--- src/rtl/axioma_trace_pkg.sv ---
// rtl/axioma_trace_pkg.sv - shared encodings and entry sizing for the PC trace buffer
package axioma_trace_pkg;

    typedef enum logic [1:0] {
        MODE_WRAP = 2'd0,
        MODE_STOP = 2'd1,
        MODE_TRIG = 2'd2,
        MODE_RSVD = 2'd3
    } trace_mode_t;

    typedef enum logic [1:0] {
        ST_IDLE  = 2'd0,
        ST_ARMED = 2'd1,
        ST_POST  = 2'd2,
        ST_DONE  = 2'd3
    } trace_state_t;

    // Entry layout is {timestamp, pc, instr, irq}
    function automatic int entry_width(input int ts_w, input int pc_w, input int instr_w);
        return ts_w + pc_w + instr_w + 1;
    endfunction

endpackage

--- src/rtl/axioma_trace_fifo.sv ---
// rtl/axioma_trace_fifo.sv - circular trace store with push, pop and overwrite-oldest
module axioma_trace_fifo
    import axioma_trace_pkg::*;
#(
    parameter int W     = 49,
    parameter int DEPTH = 16
) (
    input  logic                     clk,
    input  logic                     reset,
    input  logic                     clear,
    input  logic                     push,
    input  logic                     pop,
    input  logic                     overwrite,
    input  logic [W-1:0]             wdata,
    output logic [W-1:0]             rdata,
    output logic [$clog2(DEPTH):0]   count,
    output logic                     full,
    output logic                     empty
);

    localparam int AW = $clog2(DEPTH);
    localparam int CW = AW + 1;

    logic [W-1:0]  mem [DEPTH];
    logic [AW-1:0] wr_ptr;
    logic [AW-1:0] rd_ptr;
    logic          do_pop;
    logic          do_push;
    logic          drop_oldest;

    assign full  = (count == CW'(DEPTH));
    assign empty = (count == '0);
    assign rdata = empty ? '0 : mem[rd_ptr];

    // A push into a full store is accepted when a pop frees the slot or overwrite is allowed
    always_comb begin
        do_pop      = pop && !empty;
        do_push     = push && (!full || do_pop || overwrite);
        drop_oldest = do_push && full && !do_pop;
    end

    // Pointer and occupancy bookkeeping; clear flushes everything in one edge
    always_ff @(posedge clk or posedge reset) begin
        if (reset) begin
            wr_ptr <= '0;
            rd_ptr <= '0;
            count  <= '0;
        end else if (clear) begin
            wr_ptr <= '0;
            rd_ptr <= '0;
            count  <= '0;
        end else begin
            if (do_push) begin
                wr_ptr <= wr_ptr + 1'b1;
            end
            if (do_pop || drop_oldest) begin
                rd_ptr <= rd_ptr + 1'b1;
            end
            if (do_push && !do_pop && !drop_oldest) begin
                count <= count + 1'b1;
            end else if (do_pop && !do_push) begin
                count <= count - 1'b1;
            end
        end
    end

    // Entry storage; contents are never read while empty so they need no reset
    always_ff @(posedge clk) begin
        if (do_push && !clear) begin
            mem[wr_ptr] <= wdata;
        end
    end

endmodule

--- src/rtl/axioma_pc_trace.sv ---
// rtl/axioma_pc_trace.sv - CPU program-counter trace capture with wrap, stop and trigger modes
module axioma_pc_trace
    import axioma_trace_pkg::*;
#(
    parameter int PC_W    = 16,
    parameter int INSTR_W = 16,
    parameter int DEPTH   = 16,
    parameter int TS_W    = 16
) (
    input  logic                          clk,
    input  logic                          reset,
    input  logic                          capture_en,
    input  logic [1:0]                    mode,
    input  logic                          clear,
    input  logic [PC_W-1:0]               trig_pc,
    input  logic [$clog2(DEPTH):0]        post_count,
    input  logic [PC_W-1:0]               pc_in,
    input  logic [INSTR_W-1:0]            instr_in,
    input  logic                          irq_in,
    output logic                          rd_valid,
    input  logic                          rd_ready,
    output logic [TS_W+PC_W+INSTR_W:0]    rd_data,
    output logic [$clog2(DEPTH):0]        count,
    output logic                          overrun,
    output logic [7:0]                    dropped,
    output logic [1:0]                    state
);

    localparam int ENTRY_W = entry_width(TS_W, PC_W, INSTR_W);
    localparam int CW      = $clog2(DEPTH) + 1;

    logic [PC_W-1:0] last_pc;
    logic [TS_W-1:0] ts;
    logic            cap_q;
    trace_state_t    trig_state;
    trace_state_t    trig_next;
    logic [CW-1:0]   post_rem;
    logic [CW-1:0]   post_rem_next;
    trace_mode_t     eff_mode;
    logic            cap_evt;
    logic            pop;
    logic            full;
    logic            empty;
    logic            push;
    logic            overwrite;
    logic            set_overrun;
    logic            inc_drop;

    assign cap_evt  = capture_en && (pc_in != last_pc);
    assign pop      = rd_valid && rd_ready;
    assign eff_mode = (mode == MODE_RSVD) ? MODE_STOP : trace_mode_t'(mode);
    assign rd_valid = !empty;
    assign state    = (eff_mode == MODE_TRIG) ? trig_state
                                              : (capture_en ? ST_ARMED : ST_IDLE);

    // Change detector, free-running timestamp and capture_en edge history
    always_ff @(posedge clk or posedge reset) begin
        if (reset) begin
            last_pc <= '0;
            ts      <= '0;
            cap_q   <= 1'b0;
        end else begin
            last_pc <= pc_in;
            ts      <= ts + 1'b1;
            cap_q   <= capture_en;
        end
    end

    // Sticky overrun flag and saturating drop counter
    always_ff @(posedge clk or posedge reset) begin
        if (reset) begin
            overrun <= 1'b0;
            dropped <= '0;
        end else if (clear) begin
            overrun <= 1'b0;
            dropped <= '0;
        end else begin
            if (set_overrun) begin
                overrun <= 1'b1;
            end
            if (inc_drop && (dropped != 8'hFF)) begin
                dropped <= dropped + 8'd1;
            end
        end
    end

    // Trigger state register
    always_ff @(posedge clk or posedge reset) begin
        if (reset) begin
            trig_state <= ST_IDLE;
            post_rem   <= '0;
        end else begin
            trig_state <= trig_next;
            post_rem   <= post_rem_next;
        end
    end

    // Per-mode capture policy and trigger sequencing
    always_comb begin
        trig_next     = trig_state;
        post_rem_next = post_rem;
        push          = 1'b0;
        overwrite     = 1'b0;
        set_overrun   = 1'b0;
        inc_drop      = 1'b0;
        case (eff_mode)
            MODE_WRAP: begin
                push        = cap_evt;
                overwrite   = 1'b1;
                set_overrun = cap_evt && full && !pop;
                trig_next   = ST_IDLE;
            end
            MODE_TRIG: begin
                case (trig_state)
                    ST_IDLE: begin
                        if (capture_en && !cap_q) begin
                            trig_next = ST_ARMED;
                        end
                    end
                    ST_ARMED: begin
                        push      = cap_evt;
                        overwrite = 1'b1;
                        if (cap_evt && (pc_in == trig_pc)) begin
                            post_rem_next = post_count;
                            trig_next     = (post_count == '0) ? ST_DONE : ST_POST;
                        end
                    end
                    ST_POST: begin
                        push      = cap_evt;
                        overwrite = 1'b1;
                        if (cap_evt) begin
                            post_rem_next = post_rem - 1'b1;
                            if (post_rem == CW'(1)) begin
                                trig_next = ST_DONE;
                            end
                        end
                    end
                    default: begin
                    end
                endcase
            end
            default: begin
                push      = cap_evt;
                inc_drop  = cap_evt && full && !pop;
                trig_next = ST_IDLE;
            end
        endcase
        if (clear) begin
            trig_next = ST_IDLE;
        end
    end

    axioma_trace_fifo #(
        .W     (ENTRY_W),
        .DEPTH (DEPTH)
    ) u_fifo (
        .clk       (clk),
        .reset     (reset),
        .clear     (clear),
        .push      (push),
        .pop       (pop),
        .overwrite (overwrite),
        .wdata     ({ts, pc_in, instr_in, irq_in}),
        .rdata     (rd_data),
        .count     (count),
        .full      (full),
        .empty     (empty)
    );

endmodule

--- config.mk ---
export PLATFORM = ihp-sg13g2
export DESIGN_NAME = axioma_pc_trace
export DESIGN_NICKNAME = d
export VERILOG_FILES = /design/src/rtl/axioma_trace_pkg.sv /design/src/rtl/axioma_trace_fifo.sv /design/src/rtl/axioma_pc_trace.sv
export SDC_FILE = /design/constraint.sdc
export NUM_CORES = 1
export LEC_CHECK = 0
export BUFFER_PORTS_ARGS = -buffer_cell sg13g2_buf_2
export CORE_MARGIN = 22
export CORE_UTILIZATION = 40
export CTS_BUF_LIST = sg13g2_buf_8
export CTS_CLUSTER_DIAMETER = 50
export DETAILED_ROUTE_END_ITERATION = 10
export GPL_TIMING_DRIVEN = 0
export PLACE_DENSITY_LB_ADDON = 0.3
export SYNTH_ARGS = -nofsm -noshare
export SYNTH_HDL_FRONTEND = slang
export SYNTH_HIERARCHICAL = 1
export SYNTH_SLANG_ARGS = --single-unit
--- constraint.sdc ---
create_clock -name clk -period 2.5 [get_ports clk]
set_input_delay 0.375 -clock clk [delete_from_list [all_inputs] [get_ports clk]]
set_output_delay 0.375 -clock clk [all_outputs]
set_load 0.03 [all_outputs]
==> flow_summary.ini, run 1 <==
[finish]
final_area_sq_um = 87500
postLayoutCoreUtil_pct = 48.7
multiInputGateArea_sq_um = 27000
final_nets = 3980
regArea_sq_um = 41500
areaGrowthSynthToFinish_pct = 21.2
n_fill_cell = 9722
antenna-diode-count = 0
layout-drive-gt1-share_pct = 16.0
final-instance-count-excl-fill = 4006

[routing]
routed-via-count = 23600
wl_per_cell_um = 37.6
metal2_length_um = 78600
routed_wl_um = 151000
vias_per_cell = 5.88
wl_metal3_um = 69400
dr.first_iter.drc_count = 961
dr.pass1.iters = 5
route.metal4.wl_um = 2570
ant_nets = 0
drc = 0

[timing]
fanout_violations = 1
fin_worst_hold_slack_ns = 0.0844
drv_slew = 0
fin_setup_tns_ns = 0
fin_skew_ns = 0.0175
worstMarginPinSlew_ns = 0.515
period_needed_ns = 2.38
relSlewSlack_pct = 79.5
rsz0062_at_grt = yes
setup_violations = 0
hold_viol = 0
period_share_pct = 95.1
fmax_mhz = 420

[floorplan]
die_w_um = 469
tap_cells = 0
initial_utilization_pct = 40.2
die-area_sq_um = 220000
coreArea_sq_um = 180000
io_pins = 127
die_y_um = 469
num_rows = 112

[critical_path]
crit_top_cell = buf_4
path_cells = xnor2_1 > nand4_1 > or4_1 > and2_2 > and2_1 > nand2b_1 > buf_2 > or3_1 > buf_1 > nor3_1 > buf_4 > buf_8 > buf_4 > buf_8 > buf_4 > mux2_1
endpoint_kind = flop
critPathMaxFanout = 8
cp-startpoint = last_pc[6]
timing.critical_path.to = u_fifo/mem[12][41]
reg2reg_to = u_fifo/mem[12][41]
r2r_slack_ns = 0.12
rr_worst_depth = 16
required_ns = 2.82
setup.worst_path.class = flop to flop
cp_slowest_cell = mux2_1
cp-start-kind = flop
slowest_delay_ns = 0.18
reg2reg_from = last_pc[6]
worstPathArrival_ns = 2.70

[clocking]
cts_tree = done
cts.reportedPaths.clkPinSlew_ns = 0.03
clockBufferDepth = 4
clockRootBuffer = buf_8
cts_sinks = 846
cts_buffers = 182
clock_latency_ns = 0.45
htreeDepth = 5

[grt]
grt.busiest_layer = Metal2
grt_util_metal4_pct = 0.214
antenna_found_initial = 2
grt_use_metal2_pct = 20.4
grt_pass1_vias = 25800
grt_max_degree = 17
gr-total-overflow = 0
grt_use_total_pct = 8.70
metal3_usage_pct = 14.7
grt_pass1_wl_um = 216000

[power]
switchingPower_mw = 6.65
p_seq_share_pct = 56.6
p_int_mw = 28.0
leakage_nw = 6380
comb_power_share_pct = 14.2
peakVddDrop_mv = 10.9
swShare_pct = 19.2
pwr_density_cell_nw_per_um2 = 396
power.share.clock_pct = 29.2

[yosys]
avgSynthCellArea_sq_um = 27.7
seq_area_frac_synth_pct = 57.4
synthCells = 2609
ys_types = 37
yosysMostFrequentCell = dfrbpq_1
synth_ff_type = dfrbpq_1
ys_top_cells_by_area = dfrbpq_1 57%, mux2_1 21%, mux4_1 10%
yosys.area.top_type = dfrbpq_1
yosysWarnings = 4
synth.cell_area_sq_um = 72300
synth_seq_cells = 846
yosys-top-cells-count = 846 x dfrbpq_1, 841 x mux2_1, 196 x mux4_1
synth_top_cell_area_share_pct = 57.4

[placement]
io_buffers = 109
place_congestion = 0.509
dp.final_hpwl_um = 115000
placed_cells = 3712
dpl-instance-area_sq_um = 80500

[outcome]
status = complete, but fails checks
failed_checks = fanout limit

[run]
drv_cap = 0

[min_path]
hp-class = input port to flop
[routing by layer]
metal	part of all wire, %	vias up
Metal5	0.039	-
Metal4	1.7	10
Metal3	46	270
Metal2	52	10900
Metal1	-	12300
[cell usage in the layout (no fill, tap or decap), types with 14 or more instances in the layout]
| master | instances |
|---|---|
| inv_2 | 18 |
| a22oi_1 | 43 |
| o21ai_1 | 15 |
| buf_4 | 82 |
| nand3_1 | 14 |
| xnor2_1 | 32 |
| buf_16 | 26 |
| mux2_1 | 841 |
| nor2_1 | 44 |
| nand4_1 | 17 |
| a21oi_1 | 21 |
| nand2_1 | 96 |
| nand2_2 | 17 |
| buf_2 | 174 |
| dfrbpq_1 | 842 |
| tiehi | 784 |
| nor2b_1 | 19 |
| xor2_1 | 27 |
| inv_1 | 61 |
| mux4_1 | 196 |
| buf_1 | 243 |
| buf_8 | 295 |
[per-stage QoR]
step,setup WS (ns),total power [mW]
2_1_floorplan,0.471,22.9
3_3_place_gp,-0.0761,24.2
3_5_place_dp,-0.764,24.4
4_1_cts,-0.0294,34.7
5_1_grt,-0.0415,35.7
6_report,0.121,34.7
[power groups by stage]
stage / combinational [mW] / clock, mW / sequential, mW
4_1_cts: 4.91 / 10.2 / 19.6
3_5_place_dp: 4.59 / 0 / 19.8
5_1_grt: 5.28 / 10.7 / 19.7
6_report: 4.92 / 10.1 / 19.6
2_1_floorplan: 3.16 / 0 / 19.7
3_3_place_gp: 4.40 / 0 / 19.8
[cell type report]
class                           instances  area share, %
Buffer                                282           4.81
Clock inverter                         69          0.541
Sequential cell                       846           47.4
Inverter                               19          0.133
Tie cell                              784           6.50
Multi-Input combinational cell       1457           30.8
Timing Repair Buffer                  347           4.43
Clock buffer                          202           5.44
[how the worst min path moves through the flow]
stage / cells after the start / slack [ns] / end / from
after detailed placement: 1 / 0.28 / ts[15] / ts[15]
after global routing: 1 / 0.001 / last_pc[14] / pc_in[14]
after global placement: 1 / 0.27 / ts[15] / ts[15]
after floorplan: 1 / 0.26 / ts[15] / ts[15]
final: 1 / 0.08 / last_pc[3] / pc_in[3]
after CTS: 1 / 0.008 / last_pc[4] / pc_in[4]
[worst max-delay path, delay by kind of cell, from the launching register on]
family | cells | cell delay [ns]
xor+xnor | 1 | 0.10
simple gates | 7 | 0.92
buf+inv | 7 | 0.90
flops | 1 | 0.17
mux | 1 | 0.18
[state kept, by name, summed over array words and instances (netlist names)]
register and cells:
u_fifo/mem 784, last_pc 16, ts 16, dropped 8, post_rem 5, u_fifo/count 5
u_fifo/rd_ptr 4, u_fifo/wr_ptr 4, trig_state 2, cap_q 1, overrun 1
[what timing repair did]
action                                  CTS  global route
endpoints found under the setup margin  745           294
pin swaps                                16            14
gates resized for setup                 257            62
endpoints found under the hold margin     8             3
hold buffers                              8             3
setup buffers                            10             7
[cells by family (layout without fill, tap and decap cells)]
group / count (synthesis) / after routing / synth area share [%]
other cells: 1 / 784 / 0.0100
flops: 846 / 846 / 57.4
compound gates: 94 / 94 / 1.38
buf+inv: 305 / 919 / 5.45
xor+xnor: 59 / 59 / 1.19
mux: 1037 / 1037 / 31.5
simple gates: 267 / 267 / 3.16
Note: power is estimated with default switching activity, not from simulation.
==> run 2, diff against run 1 <==
--- a/config.mk
+++ b/config.mk
@@ -13,6 +13,7 @@
 export DETAILED_ROUTE_END_ITERATION = 10
 export GPL_TIMING_DRIVEN = 0
 export PLACE_DENSITY_LB_ADDON = 0.3
+export RECOVER_POWER = 25
 export SYNTH_ARGS = -nofsm -noshare
 export SYNTH_HDL_FRONTEND = slang
 export SYNTH_HIERARCHICAL = 1
==> constraint.sdc (replaced) <==
create_clock -name clk -period 2.71 [get_ports clk]
set_input_delay 0.4065 -clock clk [delete_from_list [all_inputs] [get_ports clk]]
set_output_delay 0.4065 -clock clk [all_outputs]
set_load 0.03 [all_outputs]
==> run 2 against run 1 <==
Global-route usage about the same. First-iteration DRC count decreased by 0.10%. Setup slack got worse by 0.080 ns. The flow still finishes with violations (fanout limit). Largest cell class unchanged. Flip-flop and latch count unchanged. Wire length decreased by 0.20%. Register-to-register slack got worse by 0.04 ns. Utilization decreased by 0.71 points. Critical path depth unchanged.
==> flow_summary.ini, run 2 (synthesis gave the netlist of run 1 again) <==
[finish]
postLayoutCoreUtil_pct = 48.0
final-instance-count-excl-fill = 3989
largest_reg_flops = 784
final_cell_mix = 845 x dfrbpq_1, 841 x mux2_1, 784 x tiehi
reg_top3 = u_fifo/mem: 784 flops, last_pc: 16 flops, ts: 16 flops
final_area_sq_um = 86300
final_nets = 3963
layout-drive-gt1-share_pct = 13.6
regMostFlops = u_fifo/mem
n_fill_cell = 9824
antenna-diode-count = 0
final_common_cell = dfrbpq_1
areaGrowthSynthToFinish_pct = 19.4

[placement]
pre_cts_ws_ns = -0.554
io_buffers = 109
dp.final_hpwl_um = 115000
dpl-instance-area_sq_um = 80500
placed_cells = 3712
place_congestion = 0.509

[timing]
fanout_violations = 1
fin_setup_tns_ns = 0
period_share_pct = 98.5
worstMarginPinSlew_ns = 0.460
rsz0062_at_grt = yes
hold_viol = 0
setup_violations = 0
period_needed_ns = 2.67
fmax_mhz = 375
relSlewSlack_pct = 81.7
layout_setup_ws_ns = 0.0415
fin_skew_ns = 0.0185
drv_slew = 0

[critical_path]
endpoint_kind = flop
reg2reg_to = u_fifo/mem[13][17]
cp-startpoint = pc_in[2]
rr_worst_depth = 17
r2r_slack_ns = 0.08
critPathMaxFanout = 8
path_cells = dlygate4sd3_1 > buf_2 > xnor2_1 > nand4_1 > or4_1 > and2_1 > and2_1 > nand2b_1 > buf_2 > or3_1 > buf_1 > nor3_1 > buf_4 > buf_1 > buf_1 > mux2_1
cp_slowest_cell = dlygate4sd3_1
cp-start-kind = input port
crit_top_cell = buf_1
setup.worst_path.class = input port to flop
reg2reg_from = u_fifo/count[0]
slowest_delay_ns = 0.37
worstPathArrival_ns = 2.99
timing.critical_path.to = u_fifo/mem[12][11]
required_ns = 3.03

[power]
peakVddDrop_mv = 10.1
leakage_nw = 6410
pwr_density_cell_nw_per_um2 = 369

[floorplan]
die_y_um = 469
tap_cells = 0
initial_utilization_pct = 40.2
die_w_um = 469
coreArea_sq_um = 180000
num_rows = 112
die-area_sq_um = 220000
io_pins = 127

[clocking]
cts.reportedPaths.clkPinSlew_ns = 0.03
cts_buffers = 182
htreeDepth = 5
clockBufferDepth = 4
clock_latency_ns = 0.45
cts_sinks = 846
clockRootBuffer = buf_8
cts_tree = done

[grt]
grt_pass1_vias = 25700
grt_max_degree = 17
gr-total-overflow = 0
grt_pass1_wl_um = 215000
grt_use_total_pct = 8.67
antenna_found_initial = 2

[routing]
dr.pass1.iters = 5
routed_wl_um = 150000
dr.first_iter.drc_count = 960
vias_per_cell = 5.88
ant_nets = 0
drc = 0
routed-via-count = 23500
wl_metal3_um = 69100
route.metal4.wl_um = 2200
wl_per_cell_um = 37.7
dr.max_layer_used = Metal5
metal2_length_um = 78900

[min_path]
hp-class = input port to flop

[outcome]
status = complete, but fails checks
failed_checks = fanout limit

[run]
drv_cap = 0
[run 2: area by class of cell]
type,count,area (sq um),area share [%]
plain buffers,286,3710,4.29
clock buffers,202,4760,5.52
clock inverters,69,474,0.549
inverters,19,105,0.122
multi-input cells,1457,26900,31.2
flip-flops and latches,846,41400,48.0
tie cells,784,5690,6.60
repair buffers,326,3190,3.69
[run 2: where the power goes]
group,internal [mW],switching (mW)
logic,2.27,2.11
registers,17.9,0.245
clock network,5.60,3.73
[run 2: critical path, delay by kind of cell]
kind	cells	cell delay [ns]
XOR/XNOR	1	0.10
multiplexers	1	0.23
buffers and inverters	7	1.37
AND/OR/NAND/NOR	7	0.90
[run 2: how the worst min path moves through the flow]
stage                       end  slack, ns  startpoint  depth (start not counted)
floorplan                ts[15]       0.26      ts[15]                          1
global placement         ts[15]       0.27      ts[15]                          1
detailed placement       ts[15]       0.28      ts[15]                          1
CTS                 last_pc[11]       0.01   pc_in[11]                          1
global route         last_pc[9]       0.04    pc_in[9]                          1
finish               last_pc[9]       0.12    pc_in[9]                          1
[run 2: timing repair]
item | 4_1_cts | 5_1_grt
hold buffers | 0 | 4
endpoints found under the setup margin | 562 | 251
setup buffers | 1 | 1
gates resized for setup | 150 | 78
pin swaps | 9 | 10
endpoints found under the hold margin | 0 | 4
gates cloned | 0 | 0
[run 2: per-stage QoR]
| step | hold WS [ns] | power [mW] |
|---|---|---|
| floorplan | 0.258 | 21.1 |
| global placement | 0.271 | 22.3 |
| detailed placement | 0.277 | 22.5 |
| CTS | 0.0143 | 31.9 |
| global route | 0.0357 | 32.8 |
| finish | 0.120 | 31.8 |
[run 2: metal layers]
layer / global-route usage (%) / vias to the layer above
Metal4: 0.211 / 4
Metal1: - / 12300
Metal3: 14.6 / 220
Metal2: 20.3 / 10900
Metal5: 0.0183 / -
